$ cat config.mk
export PLATFORM = ihp-sg13g2
export DESIGN_NAME = vram_arbiter
export DESIGN_NICKNAME = d
export VERILOG_FILES = /design/src/rtl/vram_arbiter_pkg.sv /design/src/rtl/vram_arbiter.sv
export SDC_FILE = /design/constraint.sdc
export NUM_CORES = 1
export LEC_CHECK = 0
export ABC_CLOCK_PERIOD_IN_PS = 1100
export BUFFER_PORTS_ARGS = -buffer_cell sg13g2_buf_4
export CAP_MARGIN = 20
export CORE_ASPECT_RATIO = 2
export CORE_MARGIN = 25
export CORE_UTILIZATION = 45
export CTS_CLUSTER_DIAMETER = 80
export DETAILED_ROUTE_END_ITERATION = 6
export PLACE_DENSITY = 0.8
export SYNTH_ARGS = -nofsm -noshare
export SYNTH_HDL_FRONTEND = slang
export SYNTH_SLANG_ARGS = --single-unit
$ cat constraint.sdc
create_clock -name clock -period 1.1 [get_ports clock]
set_input_delay 0.055 -clock clock [delete_from_list [all_inputs] [get_ports clock]]
set_output_delay 0.055 -clock clock [all_outputs]
set_load 0.05 [all_outputs]
$ cat src/rtl/vram_arbiter_pkg.sv
// Shared types and constants for the screen-memory arbiter.
package vram_pkg;

  localparam int VRAM_AW = 14;
  localparam int VID_AW = 13;
  localparam int FETCH_PHASE_BIT = 3;

  typedef enum logic [1:0] {
    IDLE   = 2'd0,
    ACCESS = 2'd1,
    ACK    = 2'd2
  } stateT;

endpackage

$ cat src/rtl/vram_arbiter.sv
// ULA-style arbiter for the single VRAM port: video fetch wins, CPU uses free ce slots.
// Optional SHADOW_SCREEN_EN: video bank taken from screen_sel, latched at hphase 0.
module vram_arbiter
  import vram_pkg::*;
(
  input  logic                clock,
  input  logic                reset,
  input  logic                ce,
  input  logic [3:0]          hphase,
  input  logic                fetch_window,
  input  logic [VID_AW-1:0]   vid_addr,
  input  logic                screen_sel,
  input  logic                cpu_req,
  input  logic                cpu_we,
  input  logic [VRAM_AW-1:0]  cpu_addr,
  input  logic [7:0]          cpu_wdata,
  output logic [7:0]          cpu_rdata,
  output logic                cpu_ack,
  output logic                cpu_wait,
  output logic [VRAM_AW-1:0]  mem_addr,
  output logic                mem_we,
  output logic [7:0]          mem_wdata,
  input  logic [7:0]          mem_rdata,
  output logic [1:0]          dbgState
);

  // Handshake: cpu_req is held until cpu_ack; cpu_ack lasts one ce period and
  // cpu_wait is simply cpu_req && !cpu_ack.
  stateT state, stateNext;
  logic  videoSlot;
  logic  grant;
  logic  complete;
  logic  isWrite;
  logic  vbank;

  assign videoSlot = fetch_window && hphase[FETCH_PHASE_BIT];
  assign cpu_wait  = cpu_req && !cpu_ack;
  assign dbgState  = state;

`ifdef SHADOW_SCREEN_EN
  logic bankReg;

  // Sampled only at the start of a cell so a fetch group never mixes banks.
  always_ff @(posedge clock) begin
    if (reset) begin
      bankReg <= 1'b0;
    end else if (ce && hphase == 4'd0) begin
      bankReg <= screen_sel;
    end
  end

  assign vbank = bankReg;
`else
  logic [3:0] unusedBits;
  assign unusedBits = {screen_sel, hphase[2:0]};
  assign vbank = 1'b0;
`endif

  always_ff @(posedge clock) begin
    if (reset) begin
      state <= IDLE;
    end else begin
      state <= stateNext;
    end
  end

  always_comb begin
    stateNext = state;
    grant     = 1'b0;
    complete  = 1'b0;
    if (ce) begin
      case (state)
        IDLE: begin
          if (cpu_req && !videoSlot) begin
            grant     = 1'b1;
            stateNext = ACCESS;
          end
        end
        ACCESS: begin
          complete  = 1'b1;
          stateNext = ACK;
        end
        ACK:     stateNext = IDLE;
        default: stateNext = IDLE;
      endcase
    end
  end

  // grant and videoSlot are mutually exclusive, so the address mux has no priority clash.
  always_ff @(posedge clock) begin
    if (reset) begin
      mem_addr  <= '0;
      mem_we    <= 1'b0;
      mem_wdata <= '0;
      cpu_rdata <= '0;
      cpu_ack   <= 1'b0;
      isWrite   <= 1'b0;
    end else begin
      mem_we <= 1'b0;
      if (grant) begin
        mem_addr  <= cpu_addr;
        mem_wdata <= cpu_wdata;
        mem_we    <= cpu_we;
        isWrite   <= cpu_we;
      end else if (ce && videoSlot) begin
        mem_addr <= {vbank, vid_addr};
      end
      if (complete) begin
        cpu_ack <= 1'b1;
        if (!isWrite) begin
          cpu_rdata <= mem_rdata;
        end
      end else if (ce && state == ACK) begin
        cpu_ack <= 1'b0;
      end
    end
  end

endmodule
* Yosys cells after proc, flatten, opt, wreduce, memory -nomap -nowiden
Cells that the tools add are included.
Widths: inputs -> output; s select.
** Storage, ports and cells
- Bits in registers :: 35
- Input bits :: 54
- Output and inout port bits :: 35
- Logic and storage cells :: 36
** Cells by class
- Equality and inequality tests :: 3
- Multiplexer cells :: 11
- Bitwise operators :: 2
- Reductions and logical operators :: 13
** Operators by type and width (count)
- $mux 14 :: 2
- $mux 1 :: 7
- $logic_and 1x1->1 :: 5
- $pmux 2 s2 :: 1
- $reduce_and 2->1 :: 2
- $reduce_bool 2->1 :: 2
- $eq 2x1->1 const B :: 1
- $eq 2x2->1 const B :: 1
- $logic_not 1->1 :: 2
- $logic_not 2->1 :: 1
- $mux 2 :: 1
- $ne 2x2->1 const B :: 1
- $not 1->1 :: 2
- $reduce_or 2->1 :: 1

* Depth between registers and ports, before layout
Gate-level depths: netlist of the first run.
- Word-level depth :: 8
- Gate-level depth with buffers :: 5
- Mapped depth without buffers :: 3

* Worst setup path before layout of the first run
OpenSTA, ideal clock, no wires.
- Path kind :: register to register
- From :: register state[0], in the netlist dbgState[0]
- To :: register mem_addr[13]
- Setup time :: 122 ps
- Data arrival time :: 914 ps
- Data required time :: 978 ps
- Setup slack :: 64 ps
- Cell stages (with the launch flop) :: 5
- Buffers on the path :: 1
- Period minus slack after synthesis :: 1036 ps
- Cells stage by stage :: dfrbpq_1 -> nand2b_2 -> nor3_1 -> buf_4 -> mux2_1
** On the way
- Word-level cells in the longest chain between the ends :: 4
** Ends and longest elaborated chain
- start, declared :: RTL line vram_arbiter.sv:29 : stateT state, stateNext;
- start signal, assigned :: RTL line vram_arbiter.sv:63 : state <= stateNext;
- $logic_not 2->1 (*) :: RTL line vram_arbiter.sv:72 : case (state)
- $mux 1 (*) :: RTL line vram_arbiter.sv:72
- $mux 1 (*) :: RTL line vram_arbiter.sv:71 : if (ce) begin
- $mux 14 or $reduce_bool 2->1 (tied branches)
- end signal, assigned :: RTL line vram_arbiter.sv:101 : mem_addr <= cpu_addr;
- end signal, assigned :: RTL line vram_arbiter.sv:106 : mem_addr <= {vbank, vid_addr};
- end, declared :: RTL line vram_arbiter.sv:20 : output logic [VRAM_AW-1:0] mem_addr,
Every way passes the cells marked *; elsewhere a longest branch is shown, timed or not.
A chain may end at the register's enable or synchronous reset.

* Worst setup path after layout of the first run
- From :: register state[0], in the netlist dbgState[0]
- To :: register mem_wdata[6]
** On the way
- Word-level cells in the longest chain between the ends :: 3
** Ends and longest elaborated chain
- $logic_not 2->1 :: RTL line vram_arbiter.sv:72
- $mux 1 :: RTL line vram_arbiter.sv:72
- $mux 1 :: RTL line vram_arbiter.sv:71
- end signal, assigned :: RTL line vram_arbiter.sv:102 : mem_wdata <= cpu_wdata;
- end, declared :: RTL line vram_arbiter.sv:22 : output logic [7:0] mem_wdata,
Every way passes these cells.

==> parameters.txt, run 1 <==
Parameter                              Value

GRT
  Global routing's busiest layer ... Metal2
  Global routing usage on Metal2 ... 20.12%
  Global-route wire length before repair ... between 10 and 15 mm
  Metal4 track demand over resource in global routing ... 0%
  Pin count of the biggest net entering global routing ... 9
  GR Metal3 Demand/Resource ... 8.551%
  Vias in the first global route ... 1,958
  Number of antenna violations at the first check in global routing ... 0
  GRT overflow ... 0
  GRT Resource Usage Total ... approximately 6.8%

Place
  Worst slack after detailed placement ... between 0.1 and 0.15 ns
  Final HPWL DP ... a little under 8 mm
  IO buf count ... between 80 and 90
  Global placement routability congestion ... roughly 0.53

Floorplanning
  Die W ... 112.9 um
  Tapcells inserted ... 0
  Starting utilization of the core area ... 47.12%
  Die outline area ... approximately 20,000 um^2
  Area of the core ... roughly 7500 um^2
  I/O pin count ... 89
  Die Span Y ... ~180 um
  Standard-cell row count ... 32

Route
  Routed vias ... roughly 1,900
  Drt drc ... 0
  Iteration-0 DRC count of the detailed router ... approximately 100
  Wire length per cell ... 26.68 um
  Total length of routed wires ... ~9.3 mm
  Remaining antenna violation count after routing ... 0
  First-pass DRT Iterations ... 4
  Via-to-Cell Ratio ... about 5.5

Cells and area
  Final cell utilization of the core ... between 70% and 80%
  Fill cell total of the finished layout ... 355
  Antenna diodes ... 0
  Syn-to-layout area delta ... 50.61%
  Ratio of cells with drive above 1 in the final layout ... roughly 30%
  NumNets Final ... 399

Yosys
  Sequential cell area fraction in the yosys report ... 48.21%
  Cell area after technology mapping ... ~3600 um^2
  Top cells by instance count after synthesis ... dfrbpq_1, nor4_1, mux2_1
  Portion of synthesized cell area occupied by the leading cell type ... between 40% and 50%
  Synth top area cells ... dfrbpq_1, mux2_1, nor4_1
  Distinct cells, synth ... 24
  Most common cell in the netlist ... dfrbpq_1
  Avg Synthesized Cell Area ... about 18 um^2
  Top FF cell, synth ... dfrbpq_1
  Post-synthesis cell type with the largest combined area ... dfrbpq_1
  FF+latch count, synth ... 35
  Number of warning messages in the yosys log ... 1
  Synthesized instance count ... roughly 200

Critical path
  Critical path cell sequence ... nand2b_2, nor3_1, buf_8, buf_2, mux2_1
  Worst path slowest cell ... dfrbpq_1
  Endpoint class of the critical path ... register
  Launching element type of the critical path ... register
  Data required time at the worst endpoint ... 1.21 ns
  Crit Path Max Fanout ... 8
  Slowest Stage Delay on Critical Path ... 0.19 ns
  Arrival time reported for the critical path endpoint ... 1.09 ns
  Cell count of the worst reg-to-reg path ... 5
  Register-to-register path setup slack ... 0.12 ns
  Worst setup path class ... reg -> reg
  Critical register-to-register path startpoint ... dbgState[0]
  Endpoint of the most critical register-to-register path ... mem_wdata[6]

Clocking
  Cts bufs inserted ... 9
  Post-CTS clock slew at the launch and capture registers of the worst setup and hold paths ... approximately 0.040 ns
  Cts repair resizes ... 0
  CTS tree ... done
  Number of clock sinks seen by CTS ... 35
  Worst skew pair latency ... between 0.2 and 0.25 ns
  Root buffer cell ... buf_4
  Number of H-tree branching levels ... 3
  Maximum clock path buffer count ... 2

Worst hold path
  Worst min-delay path category ... in -> reg
  WHS Path Cells ... 3
  Hold-critical path endpoint ... mem_we
  Beginning of the worst hold path ... cpu_we

STA
  Maximum clock skew at final layout ... between 0.002 and 0.003 ns
  Rel. slew slack ... around nine tenths
  Final count of pins violating max slew ... 0
  Setup-violating endpoint count in the final report ... 0
  Setup repair after global routing missed its margin ... false
  Pins over their fanout limit ... 0
  Tmin final ... between 0.9 and 1 ns
  Final Hold Fails ... 0
  Total negative setup slack ... 0 ns
  Max Freq ... 1022 MHz
  Worst-Margin Slew ... 0.2885 ns
  Post-layout worst setup margin ... 0.1217 ns
  Ratio of final minimum period to clock period ... between 80% and 90%

Job
  Max Cap Violations ... 0

Status
  Run status ... completed

Power
  Leakage power ... approximately 180 nW
  Total power density per cell area ... ~570 nW/um^2
  Worst-case vdd ir drop ... 6.113 mV
-- worst max path at each step --
stage / startpoint / endpoint / slack (ns) / cells past startpoint
finish: dbgState[0] / mem_wdata[6] / 0.12 / 5
global route: dbgState[1] / mem_addr[10] / 0.03 / 5
CTS: dbgState[0] / mem_addr[0] / 0.10 / 5
detailed placement: dbgState[0] / mem_addr[0] / 0.13 / 5
global placement: dbgState[0] / mem_wdata[3] / 0.14 / 5
floorplan: dbgState[0] / mem_addr[13] / 0.06 / 4
-- sequential cells by signal, indices dropped and copies added, names as in the netlist --
| register | cells |
|---|---|
| cpu_ack | 1 |
| mem_we | 1 |
| cpu_rdata | 8 |
| mem_wdata | 8 |
| isWrite | 1 |
| mem_addr | 14 |
| dbgState | 2 |
-- cell families after synthesis --
logic type	Yosys count	share of synthesized area (%)
AOI/OAI and AO/OA	33	10.41
buffers and inverters	20	6.429
DFF	35	48.21
muxes	24	12.24
other	1	0.2041
and+or+nand+nor	84	22.50
-- placed cells by master, fill, tap and decap left out, types with 11 or more instances in the layout --
cell,count
a221oi_1,13
buf_1,22
nor4_1,25
dfrbpq_1,35
a21oi_1,11
nor2b_1,20
tiehi,35
nor2_1,15
buf_4,93
mux2_1,24
-- critical path, delay by kind of cell (launching register included) --
family,cells,cell delay [ns]
simple gates,2,0.29
buf+inv,2,0.24
flops,1,0.19
mux,1,0.16
-- stage by stage --
step	hold WS [ns]	total power (W)	std cells	cell area, um^2
floorplan	0.1643	0.002184	231	3803
global placement	0.2301	0.002414	324	5044
detailed placement	0.2361	0.002423	324	5044
CTS	0.007288	0.003072	346	5333
global route	0.05970	0.003178	348	5356
finish	0.07237	0.003047	348	5356
-- power by group --
part	internal [W]	switching [W]
registers	0.00181	0.0000316
logic	0.000289	0.000297
clock network	0.000313	0.000311
total	0.00241	0.000639
-- area by class of cell --
type	instances	area [um^2]	area share, %
multi-input cells	141	1606	29.98
tie cells	35	254.0	4.743
clock buffers	9	130.6	2.439
flip-flops and latches	35	1715	32.01
clock inverters	5	27.22	0.5081
repair buffers	122	1618	30.22
inverters	1	5.443	0.1016
-- layer usage --
metal | wire (um) | vias to the layer above
Metal4 | 316 | 0
Metal5 | 0 | -
Metal1 | - | 1015
Metal3 | 3301 | 61
Metal2 | 5665 | 836
-- what timing repair did --
| action | 4_1_cts | 5_1_grt |
|---|---|---|
| hold endpoints to repair | 8 | 1 |
| setup endpoints to repair | 0 | 1 |
| setup buffers | 0 | 1 |
| hold buffers | 8 | 1 |
No activity file was read; power rests on OpenSTA's default activity.
==> run 2, diff against run 1 <==
ABC_AREA = 1   (was not set)
CORE_ASPECT_RATIO = not set   (was 2)
PLACE_DENSITY = 0.82   (was 0.8)
==> run 2 against run 1 <==
  * Sequential share of layout area grew 1.9 points
  * Setup slack lost 0.027 ns
  * Sequential power is essentially flat
  * Global-route usage shrank 0.46 points
  * Sequential cell count is the same
  * Final area shrank 5.5%
  * Largest cell class unchanged
  * Synthesized cell count grew 10%
  * Largest power group unchanged
==> parameters.txt, run 2 <==
Parameter                              Value

Yosys
  Synthesized instance count ... 217 (+10%)
  Cell area after technology mapping ... 3239 um^2 (-8.9%)
  Number of warning messages in the yosys log ... 1 (unchanged)
  Avg Synthesized Cell Area ... 14.92 um^2 (-17%)
  Top cells by instance count after synthesis ... nand2_1, dfrbpq_1, inv_1
  Share of the synthesized area in compound gates (AO/OA/AOI/OAI) ... 14.01% (+3.6 points)
  FF+latch count, synth ... 35 (unchanged)
  Simple logic cell fraction of the synthesized area ... 22.24% (-0.26 points)
  Synth top area cells ... dfrbpq_1, nand2_1, a21oi_1
  Portion of synthesized cell area occupied by the leading cell type ... 52.94% (+4.7 points)
  Top FF cell, synth ... dfrbpq_1
  Post-synthesis cell type with the largest combined area ... dfrbpq_1
  Sequential cell area fraction in the yosys report ... 52.94% (+4.7 points)
  XOR/XNOR Fraction of Synth Area ... 0% (unchanged)
  Mux cell area share after synthesis ... 0% (-12 points)
  Most common cell in the netlist ... nand2_1
  Distinct cells, synth ... 19 (-21%)
  Combinational family with the most area after synthesis ... simple AND/OR/NAND/NOR gates

GRT
  Pin count of the biggest net entering global routing ... 9 (unchanged)
  GRT Resource Usage Total ... 6.387% (-0.46 points)
  Global-route wire length before repair ... 12.66 mm (-10%)
  Vias in the first global route ... 1,843 (-5.9%)
  Number of antenna violations at the first check in global routing ... 0 (unchanged)
  GRT overflow ... 0 (unchanged)

Cells and area
  Syn-to-layout area delta ... 56.36%
  Largest register by flop count ... mem_addr
  Most common library cell in the layout ignoring fill and taps ... buf_4
  NumNets Final ... 421 (+5.5%)
  Antenna diodes ... 0 (unchanged)
  Ratio of cells with drive above 1 in the final layout ... 29.19% (-0.70 points)
  Register Area ... 1718 um^2 (+0.21%)
  Flip-flop count of the largest register after layout ... 14 (unchanged)
  Fill cell total of the finished layout ... 347 (-2.3%)
  Area taken by multi-input logic gates ... 1174 um^2 (-27%)
  Commonest non-fill, non-tap cells in the layout ... buf_4, nand2_1, inv_1
  Top Registers ... mem_addr x14, cpu_rdata x8, mem_wdata x8

STA
  Final count of pins violating max slew ... 0 (unchanged)
  Final Hold Fails ... 0 (unchanged)
  Total negative setup slack ... 0 ns (unchanged)
  Max Freq ... 994.9 MHz (-2.7%)
  Rel. slew slack ... 93.50% (+5.0 points)
  Tmin final ... 1.005 ns (+0.02691 ns)
  Setup repair after global routing missed its margin ... false
  Ratio of final minimum period to clock period ... 91.38% (+2.4 points)
  Setup-violating endpoint count in the final report ... 0 (unchanged)
  Minimum hold slack ... 0.01275 ns (-0.05962 ns)
  Worst-Margin Slew ... 0.1630 ns (-0.1256 ns)
  Maximum clock skew at final layout ... 0.002734 ns (+0.00009108 ns)
  Pins over their fanout limit ... 0 (unchanged)

Clocking
  Root buffer cell ... buf_4
  Maximum clock path buffer count ... 2 (unchanged)
  Number of clock sinks seen by CTS ... 35 (unchanged)
  Post-CTS clock slew at the launch and capture registers of the worst setup and hold paths ... 0.04 ns (about the same)
  CTS tree ... done
  Cts bufs inserted ... 9 (unchanged)
  Worst skew pair latency ... 0.22 ns (about the same)
  Number of H-tree branching levels ... 3 (unchanged)

Critical path
  Launching element type of the critical path ... register
  Register-to-register path setup slack ... 0.09 ns (-0.03 ns)
  Arrival time reported for the critical path endpoint ... 1.09 ns (about the same)
  Critical path buffer and inverter count ... 2 (unchanged)
  Worst setup path class ... reg -> reg
  Critical register-to-register path startpoint ... dbgState[0]
  Cell count of the worst reg-to-reg path ... 7 (+2)
  Critical path cell sequence ... nor2_2, nand3_1, buf_4, buf_2, nand2_1, nand2_1, a21oi_1
  Slowest Stage Delay on Critical Path ... 0.21 ns (+0.02 ns)
  CP endpoint ... mem_addr[8]
  Worst setup path startpoint ... dbgState[0]
  Crit Path Max Fanout ... 8 (unchanged)
  Worst path slowest cell ... dfrbpq_2
  Data required time at the worst endpoint ... 1.19 ns (-0.02 ns)
  Most repeated library cell on the critical path ... nand2_1
  Endpoint of the most critical register-to-register path ... mem_addr[8]
  Cell type group with the largest total delay on the critical path ... simple AND/OR/NAND/NOR gates
  Critical Path Stages ... 7 (+2)
  Endpoint class of the critical path ... register

Route
  Iteration-0 DRC count of the detailed router ... 122 (+21%)
  First-pass DRT Iterations ... 5 (+1)
  Wire length per cell ... 22.77 um (-15%)
  Via-to-Cell Ratio ... 4.981 (-9.3%)
  Total length of routed wires ... 8.424 mm (-9.3%)
  Routed vias ... 1,843 (-3.6%)
  Remaining antenna violation count after routing ... 0 (unchanged)
  Drt drc ... 0 (unchanged)

Floorplanning
  Tapcells inserted ... 0 (unchanged)
  Area of the core ... 6985 um^2 (-7.5%)
  Die W ... 134.8 um (+19%)
  Starting utilization of the core area ... 46.36% (-0.75 points)
  Standard-cell row count ... 22 (-31%)
  Die Span Y ... 134.8 um (-23%)
  Die outline area ... 18,180 um^2 (-8.3%)
  I/O pin count ... 89 (unchanged)

Power
  Total power density per cell area ... 592.2 nW/um^2 (+4.1%)
  Leakage power ... 155.6 nW (-12%)
  Worst-case vdd ir drop ... 3.271 mV (-46%)

Worst hold path
  Worst min-delay path category ... in -> reg

Place
  Global placement routability congestion ... 0.5676 (+6.9%)
  IO buf count ... 84 (unchanged)
  Final HPWL DP ... 6.778 mm (-12%)

Status
  Run status ... completed

Job
  Max Cap Violations ... 0 (unchanged)
==> run 2: repair_timing <==
| item | in CTS | in global routing |
|---|---|---|
| setup endpoints to repair | 0 | 22 |
| setup buffers | 0 | 3 |
| hold buffers | 6 | 3 |
| gates resized for setup | 0 | 9 |
| endpoints found under the hold margin | 10 | 3 |
==> run 2: tightest hold or removal path, cell delays in order <==
cell     delay, ns
buf_4         0.06
inv_1         0.03
a21oi_1       0.05
==> run 2: per-stage QoR <==
stage / setup WS, ns / power [W] / area, um^2 / utilization [%] / cells
6_report: 0.09483 / 0.002999 / 5064 / 72.49 / 370
5_1_grt: 0.007236 / 0.003111 / 5064 / 72.49 / 370
3_3_place_gp: 0.06642 / 0.002364 / 4717 / 67.53 / 344
3_5_place_dp: 0.02978 / 0.002373 / 4717 / 67.53 / 344
2_1_floorplan: 0.03317 / 0.002137 / 3485 / - / 251
4_1_cts: 0.01179 / 0.002995 / 4973 / 71.19 / 364
==> run 2: cells by family after synthesis <==
logic type / after synthesis
AOI/OAI and AO/OA: 50
buffers and inverters: 48
and+or+nand+nor: 83
other: 1
DFF: 35
==> run 2: how the worst min path moves through the flow <==
stage	slack, ns	depth (start not counted)	startpoint	end
finish	0.01	3	mem_rdata[7]	cpu_rdata[7]
global route	0.004	3	cpu_addr[13]	mem_addr[13]
CTS	0.005	3	mem_rdata[2]	cpu_rdata[2]
detailed placement	0.22	2	reset	mem_addr[3]
global placement	0.22	2	reset	mem_addr[3]
floorplan	0.15	2	mem_rdata[0]	cpu_rdata[0]
==> run 2: final cells by class <==
class | instances | share of cell area (%)
flip-flops and latches | 35 | 33.93
repair buffers | 119 | 31.10
multi-input cells | 133 | 23.18
tie cells | 35 | 5.016
inverters | 34 | 3.655
clock buffers | 9 | 2.580
clock inverters | 5 | 0.5374
==> run 2: power by group <==
group	internal (W)	switching, W	total (W)
clock network	0.000313	0.000301	0.000615
registers	0.00182	0.0000306	0.00185
logic	0.000239	0.000296	0.000535
==> run 2: per-layer routing <==
layer | GRT usage, % | routed length (um) | vias up
Metal1 | - | - | 1004
Metal4 | 0 | 78 | 0
Metal5 | 0 | 0 | -
Metal2 | 18.20 | 5270 | 806
Metal3 | 8.518 | 3076 | 33
